--- src/rtl/game_pkg.sv ---
// -----------------------------------------------------------------------------
// game_pkg
// Shared constants for the keyboard command path and the square-movement
// logic: raw key byte values, direction encodings and command codes.
// -----------------------------------------------------------------------------
package game_pkg;

   // Raw key bytes as delivered by the UART receiver
   localparam logic [7:0] KEY_ESC      = 8'h1B;
   localparam logic [7:0] KEY_LBRACKET = 8'h5B;  // '[' introduces a CSI sequence
   localparam logic [7:0] KEY_ARR_UP   = 8'h41;  // 'A' in ESC [ A
   localparam logic [7:0] KEY_ARR_DOWN = 8'h42;  // 'B'
   localparam logic [7:0] KEY_ARR_RGHT = 8'h43;  // 'C'
   localparam logic [7:0] KEY_ARR_LEFT = 8'h44;  // 'D'
   localparam logic [7:0] KEY_SPACE    = 8'h20;
   localparam logic [7:0] KEY_W        = 8'h77;
   localparam logic [7:0] KEY_A        = 8'h61;
   localparam logic [7:0] KEY_S        = 8'h73;
   localparam logic [7:0] KEY_D        = 8'h64;

   // Direction encodings held by the movement logic
   localparam logic [1:0] DIR_UP    = 2'd0;
   localparam logic [1:0] DIR_DOWN  = 2'd1;
   localparam logic [1:0] DIR_RIGHT = 2'd2;
   localparam logic [1:0] DIR_LEFT  = 2'd3;

   // Command codes; a direction command's low two bits equal its direction
   localparam logic [2:0] CMD_UP    = {1'b0, DIR_UP};
   localparam logic [2:0] CMD_DOWN  = {1'b0, DIR_DOWN};
   localparam logic [2:0] CMD_RIGHT = {1'b0, DIR_RIGHT};
   localparam logic [2:0] CMD_LEFT  = {1'b0, DIR_LEFT};
   localparam logic [2:0] CMD_STOP  = 3'd4;

   // True for commands that set a direction (everything except stop)
   function automatic logic is_move(input logic [2:0] code);
      return code != CMD_STOP;
   endfunction

endpackage

--- src/rtl/key_cmd_decoder.sv ---
// -----------------------------------------------------------------------------
// key_cmd_decoder
// Turns the byte stream from a UART receiver into movement commands.
// Accepts arrow keys (ESC [ A..D), optional w/a/s/d keys and space (stop).
// Escape sequences whose bytes arrive too far apart are abandoned with o_err.
//
// Ports
//   clk          system clock
//   rst          synchronous active-high reset
//   i_wr         byte-ready level; a byte is taken on its rising edge
//   i_data       received byte, valid while i_wr is high
//   o_dir        held direction (0 up, 1 down, 2 right, 3 left)
//   o_moving     high while o_dir applies, low after a stop command
//   o_cmd_valid  one-cycle pulse per decoded command
//   o_cmd_code   code of the last command (0..3 direction, 4 stop)
//   o_err        one-cycle pulse on malformed or timed-out sequence
//   o_last_byte  last accepted raw byte
// -----------------------------------------------------------------------------
module key_cmd_decoder
   import game_pkg::*;
#(
   parameter int TIMEOUT_CYCLES = 2500000,
   parameter int WASD_EN        = 1
) (
   input  logic       clk,
   input  logic       rst,
   input  logic       i_wr,
   input  logic [7:0] i_data,
   output logic [1:0] o_dir,
   output logic       o_moving,
   output logic       o_cmd_valid,
   output logic [2:0] o_cmd_code,
   output logic       o_err,
   output logic [7:0] o_last_byte
);

   localparam logic [1:0] ST_IDLE = 2'd0;
   localparam logic [1:0] ST_ESC  = 2'd1;
   localparam logic [1:0] ST_CSI  = 2'd2;

   // Guard keeps the counter at least one bit wide for degenerate settings
   localparam int CNT_W = (TIMEOUT_CYCLES < 1) ? 1 : $clog2(TIMEOUT_CYCLES + 1);
   localparam logic [CNT_W-1:0] TIMEOUT_MAX = CNT_W'(TIMEOUT_CYCLES);

   logic [1:0]       r_state;
   logic [CNT_W-1:0] r_cnt;
   logic             r_wr_q;
   logic [1:0]       r_dir;
   logic             r_moving;
   logic             r_cmd_valid;
   logic [2:0]       r_cmd_code;
   logic             r_err;
   logic [7:0]       r_last_byte;

   logic             w_strobe;
   logic             w_timeout;
   logic [1:0]       w_next_state;
   logic             w_fire;
   logic [2:0]       w_code;
   logic             w_err;

   // r_wr_q comes out of reset high so a level already high is not a byte
   assign w_strobe  = i_wr & ~r_wr_q;
   // A byte arriving in the expiry cycle wins over the timeout
   assign w_timeout = (r_state != ST_IDLE) && (r_cnt == TIMEOUT_MAX) && !w_strobe;

   always_comb begin
      // NOTE: every output of this block gets a default first so no latch is inferred.
      w_next_state = r_state;
      w_fire       = 1'b0;
      w_code       = CMD_STOP;
      w_err        = 1'b0;
      if (w_strobe) begin
         case (r_state)
            ST_IDLE: begin
               if (i_data == KEY_ESC) begin
                  w_next_state = ST_ESC;
               end else if (i_data == KEY_SPACE) begin
                  w_fire = 1'b1;
                  w_code = CMD_STOP;
               end else if (WASD_EN != 0) begin
                  case (i_data)
                     KEY_W:   begin w_fire = 1'b1; w_code = CMD_UP;    end
                     KEY_S:   begin w_fire = 1'b1; w_code = CMD_DOWN;  end
                     KEY_D:   begin w_fire = 1'b1; w_code = CMD_RIGHT; end
                     KEY_A:   begin w_fire = 1'b1; w_code = CMD_LEFT;  end
                     default: ;  // unknown keys are ignored silently
                  endcase
               end
            end
            ST_ESC: begin
               if (i_data == KEY_LBRACKET) begin
                  w_next_state = ST_CSI;
               end else if (i_data == KEY_ESC) begin
                  w_next_state = ST_ESC;  // repeated ESC restarts the sequence
               end else begin
                  w_next_state = ST_IDLE;
                  w_err        = 1'b1;
               end
            end
            ST_CSI: begin
               w_next_state = ST_IDLE;
               case (i_data)
                  KEY_ARR_UP:   begin w_fire = 1'b1; w_code = CMD_UP;    end
                  KEY_ARR_DOWN: begin w_fire = 1'b1; w_code = CMD_DOWN;  end
                  KEY_ARR_RGHT: begin w_fire = 1'b1; w_code = CMD_RIGHT; end
                  KEY_ARR_LEFT: begin w_fire = 1'b1; w_code = CMD_LEFT;  end
                  KEY_ESC: begin
                     w_next_state = ST_ESC;
                     w_err        = 1'b1;
                  end
                  default: w_err = 1'b1;
               endcase
            end
            default: w_next_state = ST_IDLE;
         endcase
      end else if (w_timeout) begin
         w_next_state = ST_IDLE;
         w_err        = 1'b1;
      end
   end

   // NOTE: sequential state uses non-blocking assignments so every register samples pre-edge values.
   always_ff @(posedge clk) begin
      if (rst) begin
         r_state <= ST_IDLE;
         r_cnt   <= '0;
         r_wr_q  <= 1'b1;
      end else begin
         r_state <= w_next_state;
         r_wr_q  <= i_wr;
         if (w_strobe || r_state == ST_IDLE) begin
            r_cnt <= '0;
         end else if (r_cnt != TIMEOUT_MAX) begin
            r_cnt <= r_cnt + CNT_W'(1);  // saturates at the limit
         end
      end
   end

   always_ff @(posedge clk) begin
      if (rst) begin
         r_dir       <= DIR_UP;
         r_moving    <= 1'b0;
         r_cmd_valid <= 1'b0;
         r_cmd_code  <= CMD_STOP;
         r_err       <= 1'b0;
         r_last_byte <= 8'h00;
      end else begin
         r_cmd_valid <= w_fire;
         r_err       <= w_err;
         if (w_strobe) begin
            r_last_byte <= i_data;
         end
         if (w_fire) begin
            r_cmd_code <= w_code;
            if (is_move(w_code)) begin
               r_dir    <= w_code[1:0];
               r_moving <= 1'b1;
            end else begin
               r_moving <= 1'b0;  // stop keeps the last direction
            end
         end
      end
   end

   assign o_dir       = r_dir;
   assign o_moving    = r_moving;
   assign o_cmd_valid = r_cmd_valid;
   assign o_cmd_code  = r_cmd_code;
   assign o_err       = r_err;
   assign o_last_byte = r_last_byte;

endmodule
--- config.mk ---
export PLATFORM = asap7
export DESIGN_NAME = key_cmd_decoder
export DESIGN_NICKNAME = d
export VERILOG_FILES = /design/src/rtl/game_pkg.sv /design/src/rtl/key_cmd_decoder.sv
export SDC_FILE = /design/constraint.sdc
export NUM_CORES = 1
export LEC_CHECK = 0
export BUFFER_PORTS_ARGS = -buffer_cell BUFx2_ASAP7_75t_R
export CORE_MARGIN = 2
export CORE_UTILIZATION = 39
export CORNER = BC
export DETAILED_ROUTE_END_ITERATION = 8
export PLACE_DENSITY = 0.62
export REMOVE_ABC_BUFFERS = 1
export SLEW_MARGIN = 20
export SYNTH_ARGS = -nofsm -noshare
export SYNTH_HDL_FRONTEND = slang
export SYNTH_SLANG_ARGS = --single-unit
--- constraint.sdc ---
# times in ps, capacitances in fF
create_clock -name clk -period 724 [get_ports clk]
set_clock_uncertainty 15 [all_clocks]
set_input_delay 36.2 -clock clk [delete_from_list [all_inputs] [get_ports clk]]
set_output_delay 36.2 -clock clk [all_outputs]
set_load 5 [all_outputs]
### After elaboration in Yosys (flattened, before gate mapping)

Index checks and enable logic that the tools add are counted.

| word-level totals | value |
|---|---|
| output and inout port bits | 16 |
| word-level logic and storage cells | 66 |
| input bits | 11 |
| flip-flop bits (word level) | 41 |

| cells by class | value |
|---|---|
| bitwise gates (word level) | 2 |
| multiplexer cells | 25 |
| reduce and logical (&&, ||, !) cells | 12 |
| equal/unequal tests | 17 |
| add/sub/neg operators | 1 |

Operators with widths:

| kind | number |
|---|---|
| equality test 8 x 7 -> 1 bit, second input constant | 9 |
| one-hot mux 3 bit (4 select lines) | 2 |
| adder 22 x 1 -> 22 bit, second input constant | 1 |
| equality test 22 bit, second input constant | 1 |
| != test 22 bit, second input constant | 1 |
| 2-to-1 mux 1 bit | 12 |
| 2-to-1 mux 3 bit | 3 |
| equality test 8 x 5 -> 1 bit, second input constant | 1 |
| equality test 8 x 6 -> 1 bit, second input constant | 1 |
| 2-to-1 mux 2 bit | 4 |
| OR reduction 4 bit | 2 |
| != test 3 bit, second input constant | 2 |
| one-hot mux 2 bit (3 select lines) | 1 |
| one-hot mux 3 bit (2 select lines) | 1 |
| one-hot mux 1 bit (2 select lines) | 2 |
| AND reduction 2 bit | 2 |
| nonzero test 2 bit | 2 |
| equality test 2 x 1 -> 1 bit, second input constant | 1 |
| equality test 2 bit, second input constant | 1 |
| logical AND 1 bit | 2 |
| zero test 2 bit | 1 |
| OR reduction 2 bit | 1 |
| bitwise AND 1 bit | 1 |
| zero test 1 bit | 1 |
| 2 further kinds | 2 |

### Depth between registers and ports, before layout

Gate-level depths: netlist of run 1.

| logic depth | value |
|---|---|
| word-level depth | 8 |
| mapped depth | 7 |

### Least setup slack after synthesis of run 1

No wires, ideal clock.

| timing path | value |
|---|---|
| kind | flip-flop to flip-flop |
| start point | register r_cnt[0] |
| end point | register r_cnt[21] |
| arrival time | 230.8 ps |
| stages on the path, launching flop included | 7 |
| period minus slack after synthesis | 260.8 ps |
| required time | 694.1 ps |
| setup slack | 463.2 ps |
| cell sequence | DFFHQNx1 -> OR5x2 -> OR3x2 -> OR5x1 -> OR4x2 -> XNOR2x1 -> AND2x4 |

| between the ends | value |
|---|---|
| longest elaborated chain between the ends | 1 |
| elaborated cells on any way between the ends | 2 |
| classes of those cells | add/sub: 1; eq/ne: 1 |

Ends and longest elaborated chain:

| element | RTL line | source |
|---|---|---|
| start, declared | key_cmd_decoder.sv:46 | `logic [CNT_W-1:0] r_cnt;` |
| start signal, assigned | key_cmd_decoder.sv:135 | `r_cnt <= r_cnt + CNT_W'(1);` |
| adder 22 x 1 -> 22 bit / != test 22 bit (equally long branches) | key_cmd_decoder.sv:135, key_cmd_decoder.sv:134 |  |

Parallel ways exist; a longest one is shown, timed or not.
A chain may end at the register's enable or synchronous reset.

### Worst setup path in the final report of run 1

| timing path | value |
|---|---|
| start point | register r_cnt[3] |
| end point | register r_cnt[21] |

Same word-level chain as after synthesis.

==> impl_results.md, run 1 <==
* Status: finished, final reports clean
* Post-synthesis sequential area ratio at between 40 and 50%
* Layout area overhead at 13.5%
* Clock transition at the registers of the reported paths at roughly 28 ps
* Synth Warn # at 1
* Core area at a little over 70 sq um
* GPL Wtd Cong at 0.552
* Mapped Area at 29.7 sq um
* Post-DP HPWL at ~380 microns
* Commonest cells post-synth: DFFHQNx1 (41), INVx1 (33), NAND2x1 (22)
* Full die area at about 160 sq um
* Overflow after GRT at 0
* CP max stage cell: OR5x2
* Relative slew slack at 63.6%
* Postcts setup bufs at 0
* Hold Worst Slack at ~4.6 ps
* Cells after Synth at 234
* Final setup vio count at 0
* Via-per-instance ratio at ~6
* Complex-gate fraction of the synthesized area at ~15%
* Clock share of power at about a third
* Routed wl M3 at 215 microns
* Fmax at about 3700 MHz
* Row Count at 31
* Synth area leaders: DFFHQNx1 (40%), NAND2x1 (6.5%), AND3x1 (5.9%)
* Post-synth cell types at 34
* VDD IR max at about 1.1 mV
* Cell Pwr Density at 4550 mW/mm^2
* Iteration-0 DRC Markers at between 60 and 70
* Crit start category: flop
* Inserted Diodes at 0
* M4 routed WL at ~43 microns
* Max_cap viols at 0
* Ys async rst share at 0%
* Cells along the critical path: OR5x2 > OR3x2 > OR5x1 > OR4x2 > XNOR2x1 > AND2x4
* CTS Sinks at slightly above 40
* Remaining antenna violation count at 0
* Comb power frac at 8.7%
* CTS tree: built
* Period minus WS final at 268 ps
* RSZ-0062 raised after global routing: false
* Die Span Y at around 13 microns
* Xor/xnor share of the synthesized area at 4.90%
* Pint at ~120 uW
* Setup TNS at 0 ps
* Critical path class: reg -> reg
* Critical Path Max Stage Delay at 50 ps
* Part of the power in registers at a little under three fifths
* Critical path arrival at approximately 280 ps
* Initial Utilization at 41.1%
* Top-count cell post-synth: DFFHQNx1
* Share of layout cells above drive strength 1 at 32.6%
* Skew-Pair Late Insertion Delay at 40 ps
* Non-Filler Instances at around 320
* Post-DR wirelength/cell at 1.60 microns
* Final period util at 37.0%
* Placed cell count at between 300 and 400
* Global-route wire length before repair at approximately 860 microns
* Post-synthesis adder-cell area fraction at 0%
* Die Width at ~13 microns
* Leakage at about 0.021 uW
* Ports at 27
* Largest family of logic cells by synthesized area: simple AND/OR/NAND/NOR gates
* Flop and latch count out of synthesis at roughly 40
* Type of element capturing the critical path: flop
* H-tree depth at 2
* Residual DRC at 0
* Number of global-route vias before repair at approximately 1.8k
* Nets at 271
* Ys flop type: DFFHQNx1
* Pin count of the biggest net entering global routing at 23
* Slew Viols, Final at 0
* Share of the synthesized area in the top cell type at between 40 and 50%
* Gr usage total at under 10%
* Crit path max fanout at 6
* CTS Buf Count at 5
* WL final at between 500 and 600 microns
* Min-delay worst type: in -> reg
* Max clock buf depth at 2
* Simple logic cell fraction of the synthesized area at between 30% and 40%
* Sw Share at 24.1%
* Final Hold Vio Count at 0
* Root buf cell: BUFx2
* Leading area contributor after synthesis: DFFHQNx1
* Syn_area_per_cell at around 0.13 sq um
* Total vias in the final route at about 2k
* Worst-margin pin slew at approximately 120 ps
* Critical path data required time at 740 ps
* Highest routed layer: M5
* DR pass1 iterations at 2
* P_sw at 37.0 uW
* M2 WL at about 240 microns
* I/O Buffers at 26
## registers in the layout, indices dropped and copies added, names as in the netlist
register,count
r_wr_q,1
o_err,1
o_moving,1
o_last_byte,8
o_dir,2
o_cmd_valid,1
r_state,2
o_cmd_code,3
r_cnt,22
## logic make-up (layout without fill, tap and decap cells)
logic type | after synthesis | after routing
DFF | 41 | 41
xor gates and xnor gates | 9 | 9
and+or+nand+nor | 103 | 103
buffers and inverters | 43 | 70
AOI/OAI and AO/OA | 38 | 38
## layout make-up
cell class,instances,area [sq um]
flip-flops and latches,41,12.0
repair buffers,29,2.11
multi-input cells,150,15.6
well taps,62,1.81
inverters,33,1.44
clock buffers,8,0.831
fillers,383,38.5
## stage by stage
stage	setup WS, ps	area (sq um)	total power, uW	util (%)
2_1_floorplan	463	29.0	98.2	-
3_3_place_gp	456	32.7	103	45.2
3_5_place_dp	454	32.7	103	45.2
4_1_cts	457	33.7	154	46.6
5_1_grt	450	33.8	158	46.7
6_report	456	33.8	154	46.7
## power by group through the flow
stage / clock network, uW / registers (uW) / logic [uW]
4_1_cts: 54.6 / 86.5 / 13.4
2_1_floorplan: 0 / 89.9 / 8.28
6_report: 53.8 / 86.5 / 13.4
3_5_place_dp: 0 / 89.9 / 13.0
5_1_grt: 57.1 / 86.6 / 14.2
3_3_place_gp: 0 / 89.9 / 13.1
## metal layers
metal	GRT usage [%]	vias to the layer above
M1	-	850
M4	2.43	20
M3	6.49	61
M7	0	-
M5	1.29	0
M2	9.67	1064
M6	0	0
## final timing paths
check	slack, ps	depth (start not counted)	start	end
max	456	6	r_cnt[3]	r_cnt[21]
min	5	3	rst	o_moving
max reg2reg	456	6	r_cnt[3]	r_cnt[21]
min reg2reg	31	3	o_moving	o_moving
## cell usage in the layout, fill, tap and decap left out, drive strengths merged, types with 5 or more instances in the layout
| cell | Yosys | final |
|---|---|---|
| NAND2 | 22 | 22 |
| OR3 | 14 | 14 |
| OR5 | 5 | 5 |
| DFFHQN | 41 | 41 |
| INV | 33 | 33 |
| AND5 | 5 | 5 |
| NOR2 | 11 | 11 |
| BUF | 10 | 37 |
| XOR2 | 5 | 5 |
| AND3 | 20 | 20 |
| OA211 | 11 | 11 |
| OA21 | 5 | 5 |
| OR2 | 5 | 5 |
| AND2 | 14 | 14 |
| OAI21 | 6 | 6 |
## repair_timing
item,in CTS,in global routing
endpoints found under the hold margin,4,1
hold buffers,2,1
gates resized for setup,0,0
## critical path: cells and delay by family, from the launching register on
kind	cells	cell delay [ps]
xor+xnor	1	11
flops	1	48
simple gates	5	183
No activity file was read; power rests on OpenSTA's default activity.
==> run 2: changes to the inputs <==
--- a/config.mk
+++ b/config.mk
@@ -10,7 +10,7 @@
 export CORE_UTILIZATION = 39
 export CORNER = BC
 export DETAILED_ROUTE_END_ITERATION = 8
-export PLACE_DENSITY = 0.62
+export PLACE_DENSITY = 0.64
 export REMOVE_ABC_BUFFERS = 1
 export SLEW_MARGIN = 20
 export SYNTH_ARGS = -nofsm -noshare
==> constraint.sdc (replaced) <==
# times in ps, capacitances in fF
create_clock -name clk -period 235 [get_ports clk]
set_clock_uncertainty 15 [all_clocks]
set_input_delay 11.75 -clock clk [delete_from_list [all_inputs] [get_ports clk]]
set_output_delay 11.75 -clock clk [all_outputs]
set_load 5 [all_outputs]
==> run 2 against run 1 <==
Against the previous run: design area up 8.0%; power rose to 2.9 times the previous value; critical path type unchanged; first-iteration DRC count down 52%; critical path depth is the same; clock-buffer cell count down 1; register-to-register slack worse by 450 ps; largest cell class unchanged; sequential power increased to 3.1 times the previous value; combinational power rose to 3.5 times the previous value; die area did not move; final cell count increased by 11%.
==> impl_results.md, run 2 (synthesized netlist as in run 1, its figures left out) <==
* Status: finished, final reports clean
* Commonest non-fill, non-tap cell in the layout: BUFx2
* Period minus WS final at 230 ps (-38.5 ps)
* Fillers at 373 (-2.6%)
* Iteration-0 DRC Markers at 32 (-52%)
* Fmax at 4360 MHz (+17%)
* CP max stage cell: OR5x2
* Ports at 27 (unchanged)
* Most frequent cells in the layout: BUFx2 (51), DFFHQNx1 (41), INVx1 (33)
* Critical Path Max Stage Delay at 42 ps (-8 ps)
* Skew-Pair Late Insertion Delay at 39 ps (about the same)
* VDD IR max at 2.41 mV (+120%)
* Die Span Y at 12.7 microns (unchanged)
* Row Count at 31 (unchanged)
* Layout area overhead at 22.6%
* DR pass1 iterations at 2 (unchanged)
* Leakage at 0.0245 uW (+17%)
* Overflow after GRT at 0 (unchanged)
* Clock transition at the registers of the reported paths at 27 ps (about the same)
* Min-delay worst type: in -> reg
* Max reg flops at 22 (unchanged)
* Crit start category: flop
* Inserted Diodes at 0 (unchanged)
* Nets at 307 (+13%)
* Total vias in the final route at 2162 (+8.4%)
* Largest Register: r_cnt
* Core area at 72.3 sq um (unchanged)
* Crit path buf inv count at 0 (unchanged)
* Worst-margin pin slew at 55.3 ps (-61.3 ps)
* Max_cap viols at 0 (unchanged)
* Gr usage total at 4.20% (+0.17 points)
* GPL Wtd Cong at 0.545 (-1.2%)
* Final period util at 97.7% (+61 points)
* Post-DR wirelength/cell at 1.54 microns (-3.7%)
* Critical path class: reg -> reg
* Crit path max fanout at 3 (-3)
* Pin count of the biggest net entering global routing at 17 (-26%)
* Cell Pwr Density at 12100 mW/mm^2 (+170%)
* Hold Worst Slack at 3.57 ps (-1.02 ps)
* Relative slew slack at 82.7% (+19 points)
* Number of global-route vias before repair at 2013 (+11%)
* Full die area at 162 sq um (unchanged)
* CTS Sinks at 41 (unchanged)
* RSZ-0062 raised after global routing: false
* Global-route wire length before repair at 908 microns (+5.3%)
* Share of layout cells above drive strength 1 at 40.5% (+8.0 points)
* Root buf cell: BUFx2
* CTS tree: built
* H-tree depth at 2 (unchanged)
* Cell family with most CP delay: simple AND/OR/NAND/NOR gates
* Initial Utilization at 41.1% (unchanged)
* Slew Viols, Final at 0 (unchanged)
* Final setup vio count at 0 (unchanged)
* Via-per-instance ratio at 6.04 (-2.2%)
* Final Hold Vio Count at 0 (unchanged)
* WL final at 551 microns (+6.8%)
* Post_cts resized at 0 (unchanged)
* Max clock buf depth at 2 (unchanged)
* Remaining antenna violation count at 0 (unchanged)
* Cells along the critical path: OR5x2 > OR3x2 > OR5x1 > OR4x2 > XNOR2x1 > AND2x4
* Type of element capturing the critical path: flop
* Critical path arrival at 247 ps (-38 ps)
* I/O Buffers at 26 (unchanged)
* Critical path data required time at 252 ps (-488 ps)
* CTS Buf Count at 5 (unchanged)
* Residual DRC at 0 (unchanged)
* Final core occ at 50.4% (+3.7 points)
* Die Width at 12.7 microns (unchanged)
* Total power at 442 uW (+190%)
* Post-DP HPWL at 410 microns (+7.4%)
[run 2: changes by cell type in the layout (fill, tap and decap cells not counted), sizes merged]
cell,before,now
BUF,37,72
[run 2: final cells by class]
class	count	area [sq um]	area share, %
Tap cell	62	1.81	4.96
Multi-Input combinational cell	150	15.6	42.8
Clock buffer	7	0.554	1.52
Timing Repair Buffer	65	5.09	14.0
Sequential cell	41	12.0	32.8
Inverter	33	1.44	3.96
[run 2: stage by stage]
stage                     setup TNS [ps]  instance area [sq um]  worst slack (ps)  cells
after floorplan                    -83.4                   29.0             -25.9    224
after global placement                 0                   34.4              1.30    331
after detailed placement           -1.10                   34.4             -1.10    331
after CTS                              0                   36.4              2.29    357
after global routing                   0                   36.5              1.12    358
final                                  0                   36.5              5.38    358
[run 2: per-layer routing]
layer	wire (microns)	vias to the layer above	GRT usage (%)
M7	0	-	0
M6	0	0	0
M5	18	0	1.47
M4	34	25	1.60
M3	236	68	7.45
M2	261	1147	10.0
M1	-	922	-
[run 2: final timing paths]
check | startpoint | end | slack (ps) | cells after the start
setup / recovery | r_cnt[3] | r_cnt[21] | 5 | 6
hold / removal | i_data[4] | o_last_byte[4] | 4 | 4
setup reg to reg | r_cnt[3] | r_cnt[21] | 5 | 6
hold reg to reg | r_cnt[14] | r_cnt[14] | 32 | 1
[run 2: tightest hold or removal path, cell delays in order]
cell and delay (ps):
BUFx2 10, BUFx2 15, BUFx2 13, OA211x2 21
[run 2: what timing repair did]
action / in CTS / in global routing
hold endpoints to repair: 14 / 0
hold buffers: 19 / 0
setup endpoints to repair: 1 / 2
setup buffers: 0 / 1
pin swaps: 1 / 2
[run 2: power by group]
part / leakage, uW / switching (uW) / total, uW / internal, uW
Sequential: 0.00668 / 1.34 / 266 / 265
Clock: 0.000348 / 83.9 / 128 / 44.5
Combinational: 0.0175 / 26.6 / 47.1 / 20.5
Total: 0.0245 / 112 / 442 / 330
==> run 3: changes to the inputs <==
--- a/config.mk
+++ b/config.mk
@@ -5,6 +5,7 @@
 export SDC_FILE = /design/constraint.sdc
 export NUM_CORES = 1
 export LEC_CHECK = 0
+export ABC_AREA = 1
 export BUFFER_PORTS_ARGS = -buffer_cell BUFx2_ASAP7_75t_R
 export CORE_MARGIN = 2
 export CORE_UTILIZATION = 39
==> run 3 against run 2 <==
Against the previous run: utilization decreased by 2.6 points; clock power about the same; final cell count up 21%; critical path depth is 1 higher; register-to-register slack improved by 20 ps; fmax is 9.6% higher; largest power group unchanged; first-iteration DRC count up 22%.
==> impl_results.md, run 3 <==
* Top-count cell post-synth: INVx1
* Ys flop type: DFFHQNx1
* Overflow after GRT at 0 (unchanged)
* Total vias in the final route at 2424 (+12%)
* Share of layout cells above drive strength 1 at 32.3% (-8.2 points)
* Fmax at 4770 MHz (+9.6%)
* Share of the synthesized area in the top cell type at 33.7% (-6.5 points)
* Period minus WS final at 210 ps (-20.0 ps)
* RSZ-0062 raised after global routing: false
* Worst-margin pin slew at 51.4 ps (-3.97 ps)
* Root buf cell: BUFx2
* Most frequent cells in the layout: BUFx2 (60), INVx1 (56), DFFHQNx1 (41)
* Syn_area_per_cell at 0.115 sq um (-9.6%)
* Leading area contributor after synthesis: DFFHQNx1
* Postcts setup bufs at 0 (unchanged)
* H-tree depth at 2 (unchanged)
* Cell family with most CP delay: simple AND/OR/NAND/NOR gates
* Remaining antenna violation count at 0 (unchanged)
* Skew-Pair Late Insertion Delay at 39 ps (about the same)
* Mapped Area at 35.5 sq um (+19%)
* Critical path class: reg -> reg
* Nets at 376 (+22%)
* Row Count at 34 (+9.7%)
* Leakage at 0.0256 uW (+4.6%)
* Placed cell count at 398 (+20%)
* Pint at 335 uW (+1.4%)
* Max_cap viols at 0 (unchanged)
* Xor/xnor share of the synthesized area at 0% (-4.9 points)
* FF-to-FF End: r_cnt[20]
* Post-synth cell types at 24 (-29%)
* Final setup vio count at 0 (unchanged)
* Post-DR wirelength/cell at 1.39 microns (-9.7%)
* Simple logic cell fraction of the synthesized area at 35.1% (+2.7 points)
* Crit start category: flop
* Synth area leaders: DFFHQNx1 (34%), NAND2x1 (9.9%), AOI21x1 (7.9%)
* Relative slew slack at 83.9% (+1.2 points)
* Number of global-route vias before repair at 2331 (+16%)
* Reg-to-Reg Start: r_state[0]
* Ys async rst share at 0% (unchanged)
* CP max stage cell: DFFHQNx1
* Via-per-instance ratio at 5.60 (-7.3%)
* Crit path max fanout at 19 (+16)
* Hold_sp: i_data[4]
* Hold endpoint: o_last_byte[4]
* Synth Warn # at 1 (unchanged)
* Non-Filler Instances at 433 (+21%)
* Full die area at 183 sq um (+13%)
* Final period util at 89.2% (-8.5 points)
* Cells along the critical path: NAND2x2 > INVx2 > NOR2x1 > AND2x4 > INVx2 > AO21x1 > AOI21x1
* Stages on worst setup path at 7 (+1)
* Clock transition at the registers of the reported paths at 27 ps (about the same)
* P_sw at 119 uW (+6.0%)
* Max clock buf depth at 2 (unchanged)
* Post-synthesis sequential area ratio at 33.7% (-6.5 points)
* Critical path arrival at 225 ps (-22 ps)
* Min-delay worst type: in -> reg
* Worst hold path depth at 4 (unchanged)
* Sw Share at 26.1% (+0.84 points)
* Gr usage total at 4.27% (+0.071 points)
* Pin count of the biggest net entering global routing at 20 (+3)
* Largest Register: r_cnt
* Commonest non-fill, non-tap cell in the layout: BUFx2
* Inserted Diodes at 0 (unchanged)
* Critical Path Max Stage Delay at 56 ps (+14 ps)
* Iteration-0 DRC Markers at 39 (+22%)
* Clock share of power at 28.3% (-0.8 points)
* Status: finished, final reports clean
* Most frequent CP cell: INVx2
* Routed wl M3 at 305 microns (+29%)
* CTS Sinks at 41 (unchanged)
* Final core occ at 47.8% (-2.6 points)
* Ports at 27 (unchanged)
* M4 routed WL at 35 microns (+2.9%)
* Total power at 453 uW (+2.6%)
* Layout area overhead at 16.9%
* I/O Buffers at 26 (unchanged)
* CTS Buf Count at 5 (unchanged)
* Commonest cells post-synth: INVx1 (56), DFFHQNx1 (41), NAND2x1 (40)
* Crit path buf inv count at 2 (+2)
* Slew Viols, Final at 0 (unchanged)
* Worst Reg2Reg Path Length in Cells at 7 (+1)
* Residual DRC at 0 (unchanged)
* Global-route wire length before repair at 1.03 mm (+13%)
* WL final at 602 microns (+9.3%)
* Cells after Synth at 309 (+32%)
* VDD IR max at 2.79 mV (+16%)
* Core area at 86.8 sq um (+20%)
* Final Hold Vio Count at 0 (unchanged)
* CTS tree: built
* Max reg flops at 22 (unchanged)
* Cell Pwr Density at 10900 mW/mm^2 (-9.8%)
* Comb power frac at 13.0% (+2.3 points)
* Type of element capturing the critical path: flop
* Initial Utilization at 40.9% (-0.22 points)
* Part of the power in registers at 58.6% (-1.7 points)
* Reg-to-reg slack, setup at 25 ps (+20 ps)
* Die Width at 13.5 microns (+6.3%)
* Post-synthesis adder-cell area fraction at 0% (unchanged)
* Setup TNS at 0 ps (unchanged)
* Die Span Y at 13.5 microns (+6.3%)
* Post-DP HPWL at 479 microns (+17%)
* GPL Wtd Cong at 0.529 (-2.9%)
* Largest family of logic cells by synthesized area: simple AND/OR/NAND/NOR gates
* Critical path data required time at 250 ps (-2 ps)
* M2 WL at 240 microns (-8.0%)
* DR pass1 iterations at 4 (+2)
* Complex-gate fraction of the synthesized area at 21.5% (+6.4 points)
* Flop and latch count out of synthesis at 41 (unchanged)
-- run 3: changes by cell type in the layout (fill, tap and decap cells not counted), sizes merged, moves of 10 or more --
cell | before | now
INV | 33 | 60
NOR2 | 11 | 35
NAND2 | 22 | 45
AOI21 | 2 | 24
OR3 | 14 | 0
OA21 | 5 | 18
OAI21 | 6 | 18
OA211 | 11 | 1
-- run 3: through the flow --
step	cell area [sq um]	worst slack, ps	hold slack [ps]
3_5_place_dp	38.9	26.4	14.6
3_3_place_gp	38.9	29.6	14.2
4_1_cts	41.4	26.6	0.150
2_1_floorplan	34.7	33.4	-8.52
5_1_grt	41.5	16.2	0.560
6_report	41.5	25.4	2.51
-- run 3: kinds of logic (layout without fill, tap and decap cells) --
kind of cell | after synthesis | in the layout
buffers and inverters | 68 | 124
AND/OR/NAND/NOR | 130 | 130
flip-flops | 41 | 41
AO/OA/AOI/OAI | 70 | 70
-- run 3: per-layer routing --
layer,global-route usage [%],up-vias,part of all wire (%)
M4,1.73,23,5.8
M5,1.05,0,3.3
M7,0,-,0
M3,9.00,79,51
M6,0,0,0
M2,8.90,1247,40
M1,-,1075,-
-- run 3: worst max-delay path by stage --
stage / from / end / slack, ps
floorplan: r_wr_q / r_state[0] / 33
global placement: r_state[0] / r_cnt[20] / 30
detailed placement: r_state[0] / r_cnt[20] / 26
CTS: r_state[0] / r_cnt[20] / 27
global route: r_state[0] / r_cnt[20] / 16
finish: r_state[0] / r_cnt[20] / 25
-- run 3: layout make-up --
class                   instances  area [sq um]
fillers                       468          45.3
multi-input cells             200          20.1
flip-flops and latches         41          12.0
repair buffers                 57          4.20
inverters                      60          2.68
well taps                      68          1.98
clock buffers                   7         0.554
-- run 3: what timing repair did --
item                      CTS  global route
hold endpoints to repair   16             1
hold buffers               27             1
resized for setup           0             0
-- run 3: worst min-delay path, cell delays in order --
cell    delay, ps
BUFx2          11
BUFx2          17
BUFx2          15
OA21x2         16
-- run 3: power groups by stage --
stage | clock network, uW | logic [uW] | registers, uW
floorplan | 0 | 33.1 | 276
global placement | 0 | 49.8 | 276
detailed placement | 0 | 50.0 | 276
CTS | 133 | 59.3 | 266
global route | 140 | 62.4 | 266
finish | 128 | 59.1 | 266
